===== config.mk =====
export PLATFORM = asap7
export DESIGN_NAME = dma_rd_arbiter
export DESIGN_NICKNAME = d
export VERILOG_FILES = /design/src/rtl/dma_rd_arbiter.sv
export SDC_FILE = /design/constraint.sdc
export NUM_CORES = 1
export LEC_CHECK = 0
export ABC_AREA = 1
export BUFFER_PORTS_ARGS = -buffer_cell BUFx2_ASAP7_75t_R
export CAP_MARGIN = 20
export CORE_MARGIN = 1.5
export CORE_UTILIZATION = 42
export CORNER = TC
export CTS_BUF_LIST = BUFx8_ASAP7_75t_R
export DETAILED_ROUTE_END_ITERATION = 10
export PLACE_DENSITY = 0.85
export SLEW_MARGIN = 10
export SYNTH_ARGS = -nofsm -noshare
export SYNTH_HDL_FRONTEND = slang
export SYNTH_SLANG_ARGS = --single-unit

===== constraint.sdc =====
# times in ps, capacitances in fF
create_clock -name clk -period 300 [get_ports clk]
set_input_delay 45 -clock clk [delete_from_list [all_inputs] [get_ports clk]]
set_output_delay 45 -clock clk [all_outputs]
set_load 0.5 [all_outputs]

===== src/rtl/dma_rd_arbiter.sv =====
// Two-requester burst-read arbiter onto one Avalon-MM read port.
// Tags each accepted burst so return beats route back to their owner.
module dma_rd_arbiter #(
    parameter int TAG_DEPTH = 4
) (
    input  logic        clk,
    input  logic        reset,

    input  logic        desc_read_i,
    input  logic [31:0] desc_addr_i,
    input  logic [3:0]  desc_bcount_i,
    output logic        desc_waitrequest_o,
    output logic [31:0] desc_rddata_o,
    output logic        desc_readdatavalid_o,

    input  logic        data_read_i,
    input  logic [31:0] data_addr_i,
    input  logic [3:0]  data_bcount_i,
    output logic        data_waitrequest_o,
    output logic [31:0] data_rddata_o,
    output logic        data_readdatavalid_o,

    output logic        mem_read_o,
    output logic [31:0] mem_addr_o,
    output logic [3:0]  mem_bcount_o,
    input  logic        mem_waitrequest_i,
    input  logic [31:0] mem_rddata_i,
    input  logic        mem_readdatavalid_i,

    output logic        busy_o,
    output logic        error_o
);

    localparam int AW = (TAG_DEPTH > 1) ? $clog2(TAG_DEPTH) : 1;

    localparam logic [1:0] IDLE     = 2'd0;
    localparam logic [1:0] GNT_DESC = 2'd1;
    localparam logic [1:0] GNT_DATA = 2'd2;

    localparam logic OWN_DESC = 1'b0;
    localparam logic OWN_DATA = 1'b1;

    localparam logic [AW-1:0] PTR_ONE  = 1;
    localparam logic [AW:0]   CNT_ONE  = 1;
    localparam logic [AW:0]   CNT_FULL = TAG_DEPTH[AW:0];

    logic [1:0]    state_q, state_d;
    logic          last_q, last_d;
    logic [AW-1:0] wr_q, wr_d;
    logic [AW-1:0] rd_q, rd_d;
    logic [AW:0]   cnt_q, cnt_d;
    logic [3:0]    beat_q, beat_d;
    logic          err_q, err_d;

    logic          tag_own_q [TAG_DEPTH];
    logic [3:0]    tag_len_q [TAG_DEPTH];

    logic          full;
    logic          empty;
    logic          accept;
    logic          push;
    logic          pop;
    logic          beat_ok;
    logic          head_own;
    logic [3:0]    acc_len;
    logic [3:0]    beat_inc;

    assign full     = (cnt_q == CNT_FULL);
    assign empty    = (cnt_q == '0);
    assign head_own = tag_own_q[rd_q];
    assign beat_inc = beat_q + 4'd1;

    assign accept = !reset && (state_q != IDLE) && !mem_waitrequest_i;
    assign push   = accept;

    // A zero burst count still returns one beat
    assign acc_len = (mem_bcount_o == 4'd0) ? 4'd1 : mem_bcount_o;

    assign beat_ok = !reset && mem_readdatavalid_i && !empty;
    assign pop     = beat_ok && (beat_inc == tag_len_q[rd_q]);

    always_comb begin
        mem_read_o   = 1'b0;
        mem_addr_o   = '0;
        mem_bcount_o = '0;
        case (state_q)
            GNT_DESC: begin
                mem_read_o   = !reset;
                mem_addr_o   = desc_addr_i;
                mem_bcount_o = desc_bcount_i;
            end
            GNT_DATA: begin
                mem_read_o   = !reset;
                mem_addr_o   = data_addr_i;
                mem_bcount_o = data_bcount_i;
            end
            default: begin
                mem_read_o   = 1'b0;
            end
        endcase
    end

    assign desc_waitrequest_o = !(accept && (state_q == GNT_DESC));
    assign data_waitrequest_o = !(accept && (state_q == GNT_DATA));

    assign desc_rddata_o = mem_rddata_i;
    assign data_rddata_o = mem_rddata_i;

    assign desc_readdatavalid_o = beat_ok && (head_own == OWN_DESC);
    assign data_readdatavalid_o = beat_ok && (head_own == OWN_DATA);

    assign busy_o  = (state_q != IDLE) || !empty;
    assign error_o = err_q;

    // Ties go to whichever requester did not win last time
    always_comb begin
        state_d = state_q;
        last_d  = last_q;
        case (state_q)
            IDLE: begin
                if (!full) begin
                    if (desc_read_i &&
                        (!data_read_i || last_q == OWN_DATA)) begin
                        state_d = GNT_DESC;
                        last_d  = OWN_DESC;
                    end else if (data_read_i) begin
                        state_d = GNT_DATA;
                        last_d  = OWN_DATA;
                    end
                end
            end
            GNT_DESC, GNT_DATA: begin
                if (!mem_waitrequest_i) begin
                    state_d = IDLE;
                end
            end
            default: begin
                state_d = IDLE;
            end
        endcase
    end

    always_comb begin
        wr_d   = wr_q;
        rd_d   = rd_q;
        cnt_d  = cnt_q;
        beat_d = beat_q;
        err_d  = err_q;
        if (push) begin
            wr_d = wr_q + PTR_ONE;
        end
        if (pop) begin
            rd_d = rd_q + PTR_ONE;
        end
        if (push && !pop) begin
            cnt_d = cnt_q + CNT_ONE;
        end else if (pop && !push) begin
            cnt_d = cnt_q - CNT_ONE;
        end
        if (beat_ok) begin
            beat_d = pop ? 4'd0 : beat_inc;
        end
        if (mem_readdatavalid_i && empty) begin
            err_d = 1'b1;
        end
    end

    always_ff @(posedge clk) begin
        if (reset) begin
            state_q <= IDLE;
            last_q  <= OWN_DATA;
            wr_q    <= '0;
            rd_q    <= '0;
            cnt_q   <= '0;
            beat_q  <= '0;
            err_q   <= 1'b0;
        end else begin
            state_q <= state_d;
            last_q  <= last_d;
            wr_q    <= wr_d;
            rd_q    <= rd_d;
            cnt_q   <= cnt_d;
            beat_q  <= beat_d;
            err_q   <= err_d;
        end
    end

    // Tag storage needs no reset; occupancy alone says what is valid
    always_ff @(posedge clk) begin
        if (push) begin
            tag_own_q[wr_q] <= (state_q == GNT_DATA) ? OWN_DATA : OWN_DESC;
            tag_len_q[wr_q] <= acc_len;
        end
    end

endmodule


==> impl_metrics.json, run 1 <==
{
  "drt_iter0_drc": 34,
  "setup_viol": 6,
  "initial_core_util_pct": 42.8,
  "design_area_um2": 54.6,
  "worstSetupStartpointType": "register",
  "synth.distinct_cells": 31,
  "critPathKind": "register to register",
  "synthArstFlopShare_pct": 0,
  "critPathTopFamily": "simple AND/OR/NAND/NOR gates",
  "drc": 0,
  "synth.net_count": 507,
  "utilization_pct": 51.3,
  "wl_um": 1080,
  "synth.avg_cell_area_um2": 0.115,
  "synth_top_cell_by_area": "DFFHQNx1",
  "seqPwrFrac_pct": 35.7,
  "worst_clock_skew_ps": 2.22,
  "cp_data_arrival_time_ps": 346,
  "p_clk_share_pct": 20.4,
  "placed_cell_area_um2": 51.6,
  "cts_max_path_buffers": 2,
  "max_stage_delay_ps": 63,
  "dieArea_um2": 180,
  "place.gp.congestion": 0.583,
  "clk_pin_slew_ps": 15,
  "grt_usage_pct": 6.84,
  "numClockSinks": 37,
  "setup_tns_ps": -32.7,
  "fin_nets": 579,
  "num_vias": 3545,
  "violations": "setup timing",
  "finalHoldViolCount": 0,
  "power_uw": 578,
  "hold_path.class": "input pin to register",
  "syn_inst": 397,
  "worst_slack_ps": -10.8,
  "status": "complete, but fails checks",
  "worstPathCellList": "BUFx6f > INVx6 > NOR2x2 > NOR2x1 > INVx1 > AOI21x1 > NOR2x1 > NOR3x1 > AOI21x1 > NAND2x1 > NAND2x1 > AND2x2 > NOR2x2",
  "vias_per_cell": 6.50,
  "core-area_um2": 106,
  "num_rows": 38,
  "required_ps": 336,
  "drive_gt1_share_pct": 48.8,
  "pwr-share-comb_pct": 43.9,
  "first_pass_iters": 3,
  "wl_m4_um": 157,
  "powerDensity_nw_per_um2": 10600,
  "fillers": 501,
  "dp_hpwl_um": 874,
  "grt_pass1_vias": 3439,
  "rsz0062_at_grt": "true",
  "max_slew_margin_pct": 71.4,
  "wl_per_cell_um": 1.99,
  "yosysWarnings": 1,
  "diodes": 0,
  "syn2layout_area_growth_pct": 20.0,
  "ant_nets": 0,
  "num_io_pins": 217,
  "maxCapViolCount": 0,
  "worstPathBufferInverterCount": 3,
  "fmax_ghz": 3.22,
  "finalMaxSlewViolations": 0,
  "slowest_stage": "DFFHQNx2",
  "leakagePower_uw": 0.0528,
  "fp.dieH_um": 13.4,
  "m3WireLength_um": 488,
  "switchingPower_uw": 196,
  "critPathCaptureType": "register",
  "max-vdd-ir-drop_v": 0.00316,
  "clockRootBuffer": "BUFx8",
  "syn-cell-area_um2": 45.5,
  "fin_crit_ps": 311,
  "worstSkewPairLatency_ps": 47,
  "cts_tree": "done",
  "yosys_register_bits": 37,
  "intPower_uw": 382,
  "synth_area_leaders": "DFFHQNx1 (24%), BUFx2 (13%), AO22x1 (10%), NOR2x1 (8.7%), AO21x1 (5.4%)",
  "min_period_over_period_pct": 104,
  "ys_seq_area_share_pct": 23.7,
  "die_w_um": 13.4,
  "grt_overflow": 0,
  "io_buffer_count": 120,
  "netlist.area_leader.share_pct": 23.7,
  "cp_max_fo": 5,
  "htreeDepth": 2,
  "wl_m2_um": 328,
  "worst_slew_pin_slew_ps": 91.6,
  "grt_pass1_wl_um": 1630,
  "synthFlopType": "DFFHQNx1",
  "cts_buffers": 5,
  "p_sw_share_pct": 33.8,
  "grt_max_degree": 39
}
## power by group through the flow
| stage | clock [µW] | combinational, µW | sequential [µW] |
|---|---|---|---|
| 2_1_floorplan | 0 | 194 | 206 |
| 3_3_place_gp | 0 | 230 | 209 |
| 3_5_place_dp | 0 | 234 | 209 |
| 4_1_cts | 118 | 242 | 205 |
| 5_1_grt | 122 | 265 | 208 |
| 6_report | 118 | 254 | 206 |
## metrics by stage
| step | hold slack (ps) | worst slack, ps | cells |
|---|---|---|---|
| 3_5_place_dp | 60.7 | -24.0 | 529 |
| 6_report | 28.7 | -10.8 | 545 |
| 5_1_grt | 30.2 | -20.2 | 545 |
| 3_3_place_gp | 60.1 | -20.0 | 529 |
| 4_1_cts | 28.1 | -9.50 | 543 |
| 2_1_floorplan | 54.6 | -5.71 | 397 |
## layout by cell type, fill, tap and decap left out, types with 2 or more instances in the layout
cell      count
AND3x1        7
NAND2x1      22
AO21x1       28
AND3x2        3
NOR2x2       24
OR4x1         2
INVx2         6
OAI21x1      21
OR3x1         5
BUFx3        27
AO22x1       36
BUFx6f        6
NAND2x2       5
DFFHQNx1     36
BUFx2       118
INVx8         3
NOR2x1       35
AOI21x1      14
INVx1        30
OA22x2        2
AND2x2       10
XOR2x2        7
NAND3x2       2
BUFx8         6
OA21x2        5
## cells by family after synthesis
kind of cell	synth area share, %
buf+inv	20.3
compound gates	26.8
simple gates	26.3
flops	23.7
xor+xnor	2.85
## final timing paths
| path | startpoint | end | slack (ps) | cells after the start |
|---|---|---|---|---|
| worst max-delay path | register | cnt_q[2] | -11 | 13 |
| worst min-delay path | reset | cnt_q[2] | 29 | 4 |
| worst max register to register | register | cnt_q[2] | -11 | 13 |
| worst min register to register | tag_len_q[1][0] | tag_len_q[1][0] | 66 | 1 |
## flip-flops by register name, summed over array words and instances, names as in the netlist, named ones only
register   cells
tag_len_q     16
beat_q         4
tag_own_q      4
cnt_q          3
rd_q           2
state_q        2
wr_q           2
error_o        1
last_q         1
## cells in the mapped netlist, types with 5 or more instances
cell type,instances
AOI21x1,14
AO21x1,28
OR3x1,5
AO22x1,36
XOR2x2,7
NAND2x1,23
NOR2x1,45
DFFHQNx1,37
AND2x2,10
NOR2x2,14
AND3x1,8
BUFx2,79
INVx1,31
OA21x2,5
OAI21x1,21
## metal layers
metal | part of all wire [%] | vias to the layer above | GRT usage, %
M7 | 0 | - | 0
M6 | 0.83 | 0 | 0.722
M5 | 9.0 | 25 | 2.90
M4 | 15 | 157 | 4.57
M3 | 45 | 251 | 13.5
M2 | 30 | 1741 | 12.2
M1 | - | 1371 | -
## timing repair
action / CTS / global route
hold buffers: 0 / 0
setup endpoints to repair: 37 / 43
setup buffers: 5 / 2
pin swaps: 18 / 24
gates resized for setup: 10 / 24
cloned: 2 / 1
hold endpoints to repair: 0 / 0
## final cells by class
class | count | area (µm²) | share of cell area [%]
inverter | 39 | 2.13 | 3.90
sequential | 37 | 10.8 | 19.8
clock inverter | 1 | 0.0437 | 0.0801
timing repair buffer | 152 | 12.1 | 22.2
multi-input combinational | 233 | 26.1 | 47.9
tap | 76 | 2.22 | 4.06
timing repair inverter | 1 | 0.117 | 0.214
clock buffer | 6 | 1.05 | 1.92
## worst min-delay path, cell delays in order
cell and delay (ps):
BUFx2 15, INVx2 11, OAI21x1 10, NOR2x2 8
Power figures use the tool's default switching activity.
==> run 2, diff against run 1 <==
--- a/config.mk
+++ b/config.mk
@@ -5,11 +5,11 @@
 export SDC_FILE = /design/constraint.sdc
 export NUM_CORES = 1
 export LEC_CHECK = 0
-export ABC_AREA = 1
+export ABC_AREA = 0
 export BUFFER_PORTS_ARGS = -buffer_cell BUFx2_ASAP7_75t_R
 export CAP_MARGIN = 20
 export CORE_MARGIN = 1.5
-export CORE_UTILIZATION = 42
+export CORE_UTILIZATION = 40
 export CORNER = TC
 export CTS_BUF_LIST = BUFx8_ASAP7_75t_R
 export DETAILED_ROUTE_END_ITERATION = 10
==> run 2 against run 1 <==
  * The run still ends with setup timing unresolved
  * Synthesized area fell by 15%
  * Flip-flop and latch count did not move
  * Sequential power fell by 9%
  * Non-clock buffer count rose by 10
  * Global-route usage rose by 0.33 points
  * Highest routed layer unchanged
==> impl_metrics.json, run 2 <==
{
  "status": "complete, but fails checks",
  "violations": "setup timing",
  "fp.dieH_um": 12.9,
  "clockRootBuffer": "BUFx8",
  "power_uw": 470,
  "initial_core_util_pct": 40.6,
  "design_area_um2": 48.5,
  "grt_overflow": 0,
  "rsz0062_at_grt": "true",
  "grt_pass1_wl_um": 1540,
  "placed_cell_area_um2": 46.5,
  "grt_max_degree": 25,
  "setup_viol": 12,
  "die_w_um": 12.9,
  "synth_xor_xnor_area_share_pct": 3.30,
  "hold_path.class": "input pin to register",
  "htreeDepth": 2,
  "m3WireLength_um": 435,
  "ys_seq_area_share_pct": 27.8,
  "cts_buffers": 5,
  "yosys_register_bits": 37,
  "r2r_end": "cnt_q[2]",
  "grt_usage_pct": 7.16,
  "top_regs": "tag_len_q: 16 flops, beat_q: 4 flops, tag_own_q: 4 flops",
  "wl_m4_um": 198,
  "max_slew_margin_pct": 71.4,
  "place.gp.congestion": 0.597,
  "pwr-share-comb_pct": 34.7,
  "netlist_top_cells_count": "BUFx2 (86), DFFHQNx1 (37), AO22x1 (36), NAND2x1 (33), INVx1 (30)",
  "finalMaxSlewViolations": 0,
  "drive_gt1_share_pct": 55.0,
  "worst_slack_ps": -34.5,
  "p_clk_share_pct": 25.4,
  "fmax_ghz": 2.99,
  "worstPathCellList": "BUFx6f > BUFx6f > NAND2x1 > OA211x2 > NOR2x1 > AND4x1 > OA221x2 > AND4x1 > BUFx3 > OAI21x1 > NAND2x1",
  "largest_reg_flops": 16,
  "ant_nets": 0,
  "wl_m2_um": 287,
  "hold_depth": 3,
  "final_common_cell": "BUFx2",
  "synthFlopType": "DFFHQNx1",
  "multiInputGateArea_um2": 20.5,
  "max_stage_delay_ps": 58,
  "drc": 0,
  "intPower_uw": 335,
  "syn2layout_area_growth_pct": 24.9,
  "cp_max_fo": 8,
  "gr-usage-m2_pct": 11.8,
  "worstSkewPairLatency_ps": 48,
  "dp_hpwl_um": 804,
  "synth.distinct_cells": 28,
  "core-area_um2": 95.5,
  "vias_per_cell": 6.40,
  "pre_cts_slack_ps": -45.0,
  "num_rows": 36,
  "p_sw_share_pct": 28.6,
  "synth_comb_area_leader": "compound AO/OA/AOI/OAI gates",
  "min_period_over_period_pct": 111,
  "leakagePower_uw": 0.0474,
  "synth_top_cell_by_area": "DFFHQNx1",
  "worstSetupStartpointType": "register",
  "required_ps": 337,
  "netlist.area_leader.share_pct": 27.8,
  "cts_max_path_buffers": 2,
  "slowest_stage": "DFFHQNx1",
  "diodes": 0,
  "fin_nets": 533,
  "dieArea_um2": 165,
  "m3_usage_pct": 13.7,
  "synth_area_leaders": "DFFHQNx1 (28%), BUFx2 (16%), AO22x1 (12%), NAND2x1 (7.4%), OA21x2 (6.6%)",
  "synth.most_common_cell": "BUFx2",
  "worst_clock_skew_ps": 2.60,
  "cp_data_arrival_time_ps": 371,
  "switchingPower_uw": 134,
  "grt_pass1_vias": 3192,
  "drt_iter0_drc": 56,
  "worstSetupEndpoint": "cnt_q[2]",
  "reg2reg_depth": 11,
  "seqPwrFrac_pct": 40.0,
  "busiest_layer": "M3",
  "reg2reg_slack_ps": -34,
  "max-vdd-ir-drop_v": 0.00279,
  "finalHoldViolCount": 0,
  "worst_slew_pin_slew_ps": 91.5,
  "first_pass_iters": 4,
  "final_cell_mix": "BUFx2 (121), DFFHQNx1 (37), BUFx3 (37), AO22x1 (36), NAND2x1 (33)",
  "maxCapViolCount": 0,
  "syn_inst": 342,
  "regMostFlops": "tag_len_q",
  "num_vias": 3172,
  "syn-cell-area_um2": 38.8,
  "critPathCaptureType": "register",
  "fillers": 449,
  "wl_per_cell_um": 1.98,
  "cts_tree": "done",
  "synth_simple_gate_area_share_pct": 20.5,
  "io_buffer_count": 120,
  "yosysWarnings": 1,
  "synth.net_count": 452,
  "cts_hold_buf": 0,
  "num_io_pins": 217,
  "powerDensity_nw_per_um2": 9690,
  "gr-usage-m4_pct": 6.81,
  "synth_compound_area_share_pct": 27.8,
  "synthArstFlopShare_pct": 0,
  "synth-adder-area-share_pct": 0,
  "synth.avg_cell_area_um2": 0.114,
  "fin_crit_ps": 334,
  "numClockSinks": 37,
  "critPathKind": "register to register",
  "wl_um": 980,
  "seq_area_um2": 10.8,
  "clk_pin_slew_ps": 17
}
run 2: area by class of cell:
type                    count  area share, %
multi-input cells         187           42.3
repair buffers            162           26.1
clock inverters             3          0.541
clock buffers               5           1.80
flip-flops and latches     37           22.3
well taps                  72           4.33
inverters                  30           2.71
run 2: how the worst min path moves through the flow:
stage,start,endpoint,slack (ps)
4_1_cts,data_read_i,last_q,24
3_5_place_dp,tag_own_q[3],tag_own_q[3],66
3_3_place_gp,tag_own_q[0],tag_own_q[0],66
6_report,data_read_i,last_q,25
2_1_floorplan,data_read_i,last_q,54
5_1_grt,data_read_i,last_q,25
run 2: per-stage QoR:
step                utilization, %  cells  setup TNS (ps)  hold slack [ps]
floorplan                        -    342            -131             53.7
global placement              48.6    482            -224             65.5
detailed placement            48.6    482            -293             65.8
CTS                           50.5    495            -251             24.1
global route                  50.7    496            -341             25.5
finish                        50.7    496            -260             25.0
run 2: critical path: cells and delay by family, from the launching register on:
| family | cells | cell delay [ps] |
|---|---|---|
| AND/OR/NAND/NOR | 5 | 114 |
| AO/OA/AOI/OAI | 3 | 84 |
| buffers and inverters | 3 | 64 |
| flip-flops | 1 | 58 |
run 2: per-layer routing:
layer | share of wire [%] | vias up
M1 | - | 1251
M2 | 29 | 1560
M3 | 44 | 232
M4 | 20 | 96
M5 | 5.6 | 33
M6 | 0.31 | 0
M7 | 0 | -
run 2: what timing repair did:
item	CTS	global route
endpoints found under the setup margin	30	46
setup buffers	3	1
cloned	2	0
pin swaps	12	4
resized for setup	2	3
run 2: power by group through the flow:
stage               logic (µW)  clock network [µW]  registers (µW)
floorplan                  113                   0             192
global placement           156                   0             192
detailed placement         159                   0             192
CTS                        162                 121             188
global route               170                 126             189
finish                     163                 119             188
run 2: cell families after synthesis:
group / after synthesis
DFF: 37
buffers and inverters: 119
and+or+nand+nor: 86
AOI/OAI and AO/OA: 92
xor gates and xnor gates: 8
==> run 3, diff against run 2 <==
--- a/config.mk
+++ b/config.mk
@@ -14,6 +14,7 @@
 export CTS_BUF_LIST = BUFx8_ASAP7_75t_R
 export DETAILED_ROUTE_END_ITERATION = 10
 export PLACE_DENSITY = 0.85
+export SETUP_SLACK_MARGIN = 5.0
 export SLEW_MARGIN = 10
 export SYNTH_ARGS = -nofsm -noshare
 export SYNTH_HDL_FRONTEND = slang
==> run 3 against run 2 <==
  * Clock skew about the same
  * Clock power barely moved
  * The run still ends with setup timing unresolved
  * Core utilization down 0.31 points
  * Final cell count is 1.4% lower
==> impl_metrics.json, run 3 (synthesis gave the netlist of run 2 again) <==
{
  "powerDensity_nw_per_um2": 9700,
  "numClockSinks": 37,
  "worst_slack_ps": -31.1,
  "syn2layout_area_growth_pct": 24.1,
  "critPathCaptureType": "register",
  "required_ps": 336,
  "seq_area_um2": 10.8,
  "max-vdd-ir-drop_v": 0.00304,
  "fin_crit_ps": 331,
  "drive_gt1_share_pct": 54.2,
  "fin_nets": 526,
  "fin_hold_ws_ps": 23.8,
  "critPathKind": "register to register",
  "setup_tns_ps": -323,
  "finalMaxSlewViolations": 0,
  "largest_reg_flops": 16,
  "drt_iter0_drc": 39,
  "min_period_over_period_pct": 110,
  "grt_max_degree": 37,
  "htreeDepth": 2,
  "grt_usage_pct": 6.95,
  "fmax_ghz": 3.02,
  "worst_slew_pin_slew_ps": 91.4,
  "wl_per_cell_um": 1.98,
  "initial_core_util_pct": 40.6,
  "fp.dieH_um": 12.9,
  "dp_hpwl_um": 798,
  "setup_viol": 13,
  "cts_max_path_buffers": 2,
  "grt_pass1_wl_um": 1480,
  "utilization_pct": 50.4,
  "leakagePower_uw": 0.0475,
  "power_uw": 468,
  "num_rows": 36,
  "fillers": 455,
  "wl_um": 967,
  "rsz0062_at_grt": "true",
  "worstSetupStartpointType": "register",
  "clk_pin_slew_ps": 17,
  "reg2reg_slack_ps": -31,
  "core-area_um2": 95.5,
  "cp_data_arrival_time_ps": 368,
  "maxCapViolCount": 0,
  "ant_nets": 0,
  "die_w_um": 12.9,
  "clockRootBuffer": "BUFx8",
  "violations": "setup timing",
  "vias_per_cell": 6.42,
  "cp_max_fo": 6,
  "worst_clock_skew_ps": 2.59,
  "multiInputGateArea_um2": 20.5,
  "top_regs": "tag_len_q: 16 flops, beat_q: 4 flops, tag_own_q: 4 flops",
  "grt_overflow": 0,
  "grt_pass1_vias": 3120,
  "final_common_cell": "BUFx2",
  "final_cell_mix": "BUFx2 (118), DFFHQNx1 (37), AO22x1 (36), NAND2x1 (33)",
  "first_pass_iters": 3,
  "cts_tree": "done",
  "place.gp.congestion": 0.636,
  "dieArea_um2": 165,
  "worstSkewPairLatency_ps": 49,
  "num_vias": 3139,
  "pre_cts_slack_ps": -41.3,
  "io_buffer_count": 120,
  "finalHoldViolCount": 0,
  "drc": 0,
  "diodes": 0,
  "status": "complete, but fails checks",
  "num_io_pins": 217,
  "regMostFlops": "tag_len_q",
  "max_slew_margin_pct": 71.4,
  "hold_path.class": "input pin to register",
  "cts_buffers": 5
}
[run 3: changes by cell type in the layout (fill, tap and decap cells not counted)]
cell    delta
BUFx2      -3
BUFx3      -8
BUFx6f     +4
INVx1      -1
INVx2      +1
NOR2x1     +1
NOR2x2     -1
OR2x2      -1
OR2x6      +1
[run 3: worst paths after layout]
check / cells past startpoint / from / endpoint
worst min register to register: 2 / tag_own_q[0] / tag_own_q[0]
worst min-delay path: 3 / data_read_i / last_q
worst max register to register: 10 / register / beat_q[0]
worst max-delay path: 10 / register / beat_q[0]
[run 3: through the flow]
stage | cell area, µm² | std cells
after detailed placement | 46.0 | 476
after floorplan | 39.0 | 342
after CTS | 48.0 | 488
final | 48.2 | 489
after global placement | 46.0 | 476
after global routing | 48.2 | 489
[run 3: worst max-delay path: stages (launching register included)]
cell	delay (ps)
DFFHQNx1	62
BUFx6f	25
NAND2x1	8
OA211x2	44
OR3x1	32
AND4x1	21
BUFx3	21
OA221x2	44
OR3x1	32
OA21x2	19
NOR2x1	10
[run 3: cell type report]
cell class                 count  area share (%)
multi-input combinational    187            42.6
timing repair buffer         155            25.5
sequential                    37            22.4
tap                           72            4.36
inverter                      30            2.75
clock buffer                   5            1.82
clock inverter                 3           0.545
[run 3: report_power, final]
group | total [µW] | switching [µW] | internal (µW)
sequential | 188 | 13.5 | 174
combinational | 159 | 63.0 | 96.4
clock | 120 | 58.5 | 61.9
[run 3: layer usage]
layer	track usage, %	up-vias	wire (µm)
M1	-	1237	-
M2	11.0	1541	292
M3	13.8	240	441
M4	6.98	83	187
M5	2.23	38	41
M6	0.452	0	4
M7	0	-	0
[run 3: what timing repair did]
item | CTS | global route
endpoints found under the setup margin | 31 | 47
gates resized for setup | 9 | 5
pin swaps | 14 | 3
hold buffers | 0 | 0
setup buffers | 3 | 1
gates cloned | 1 | 0
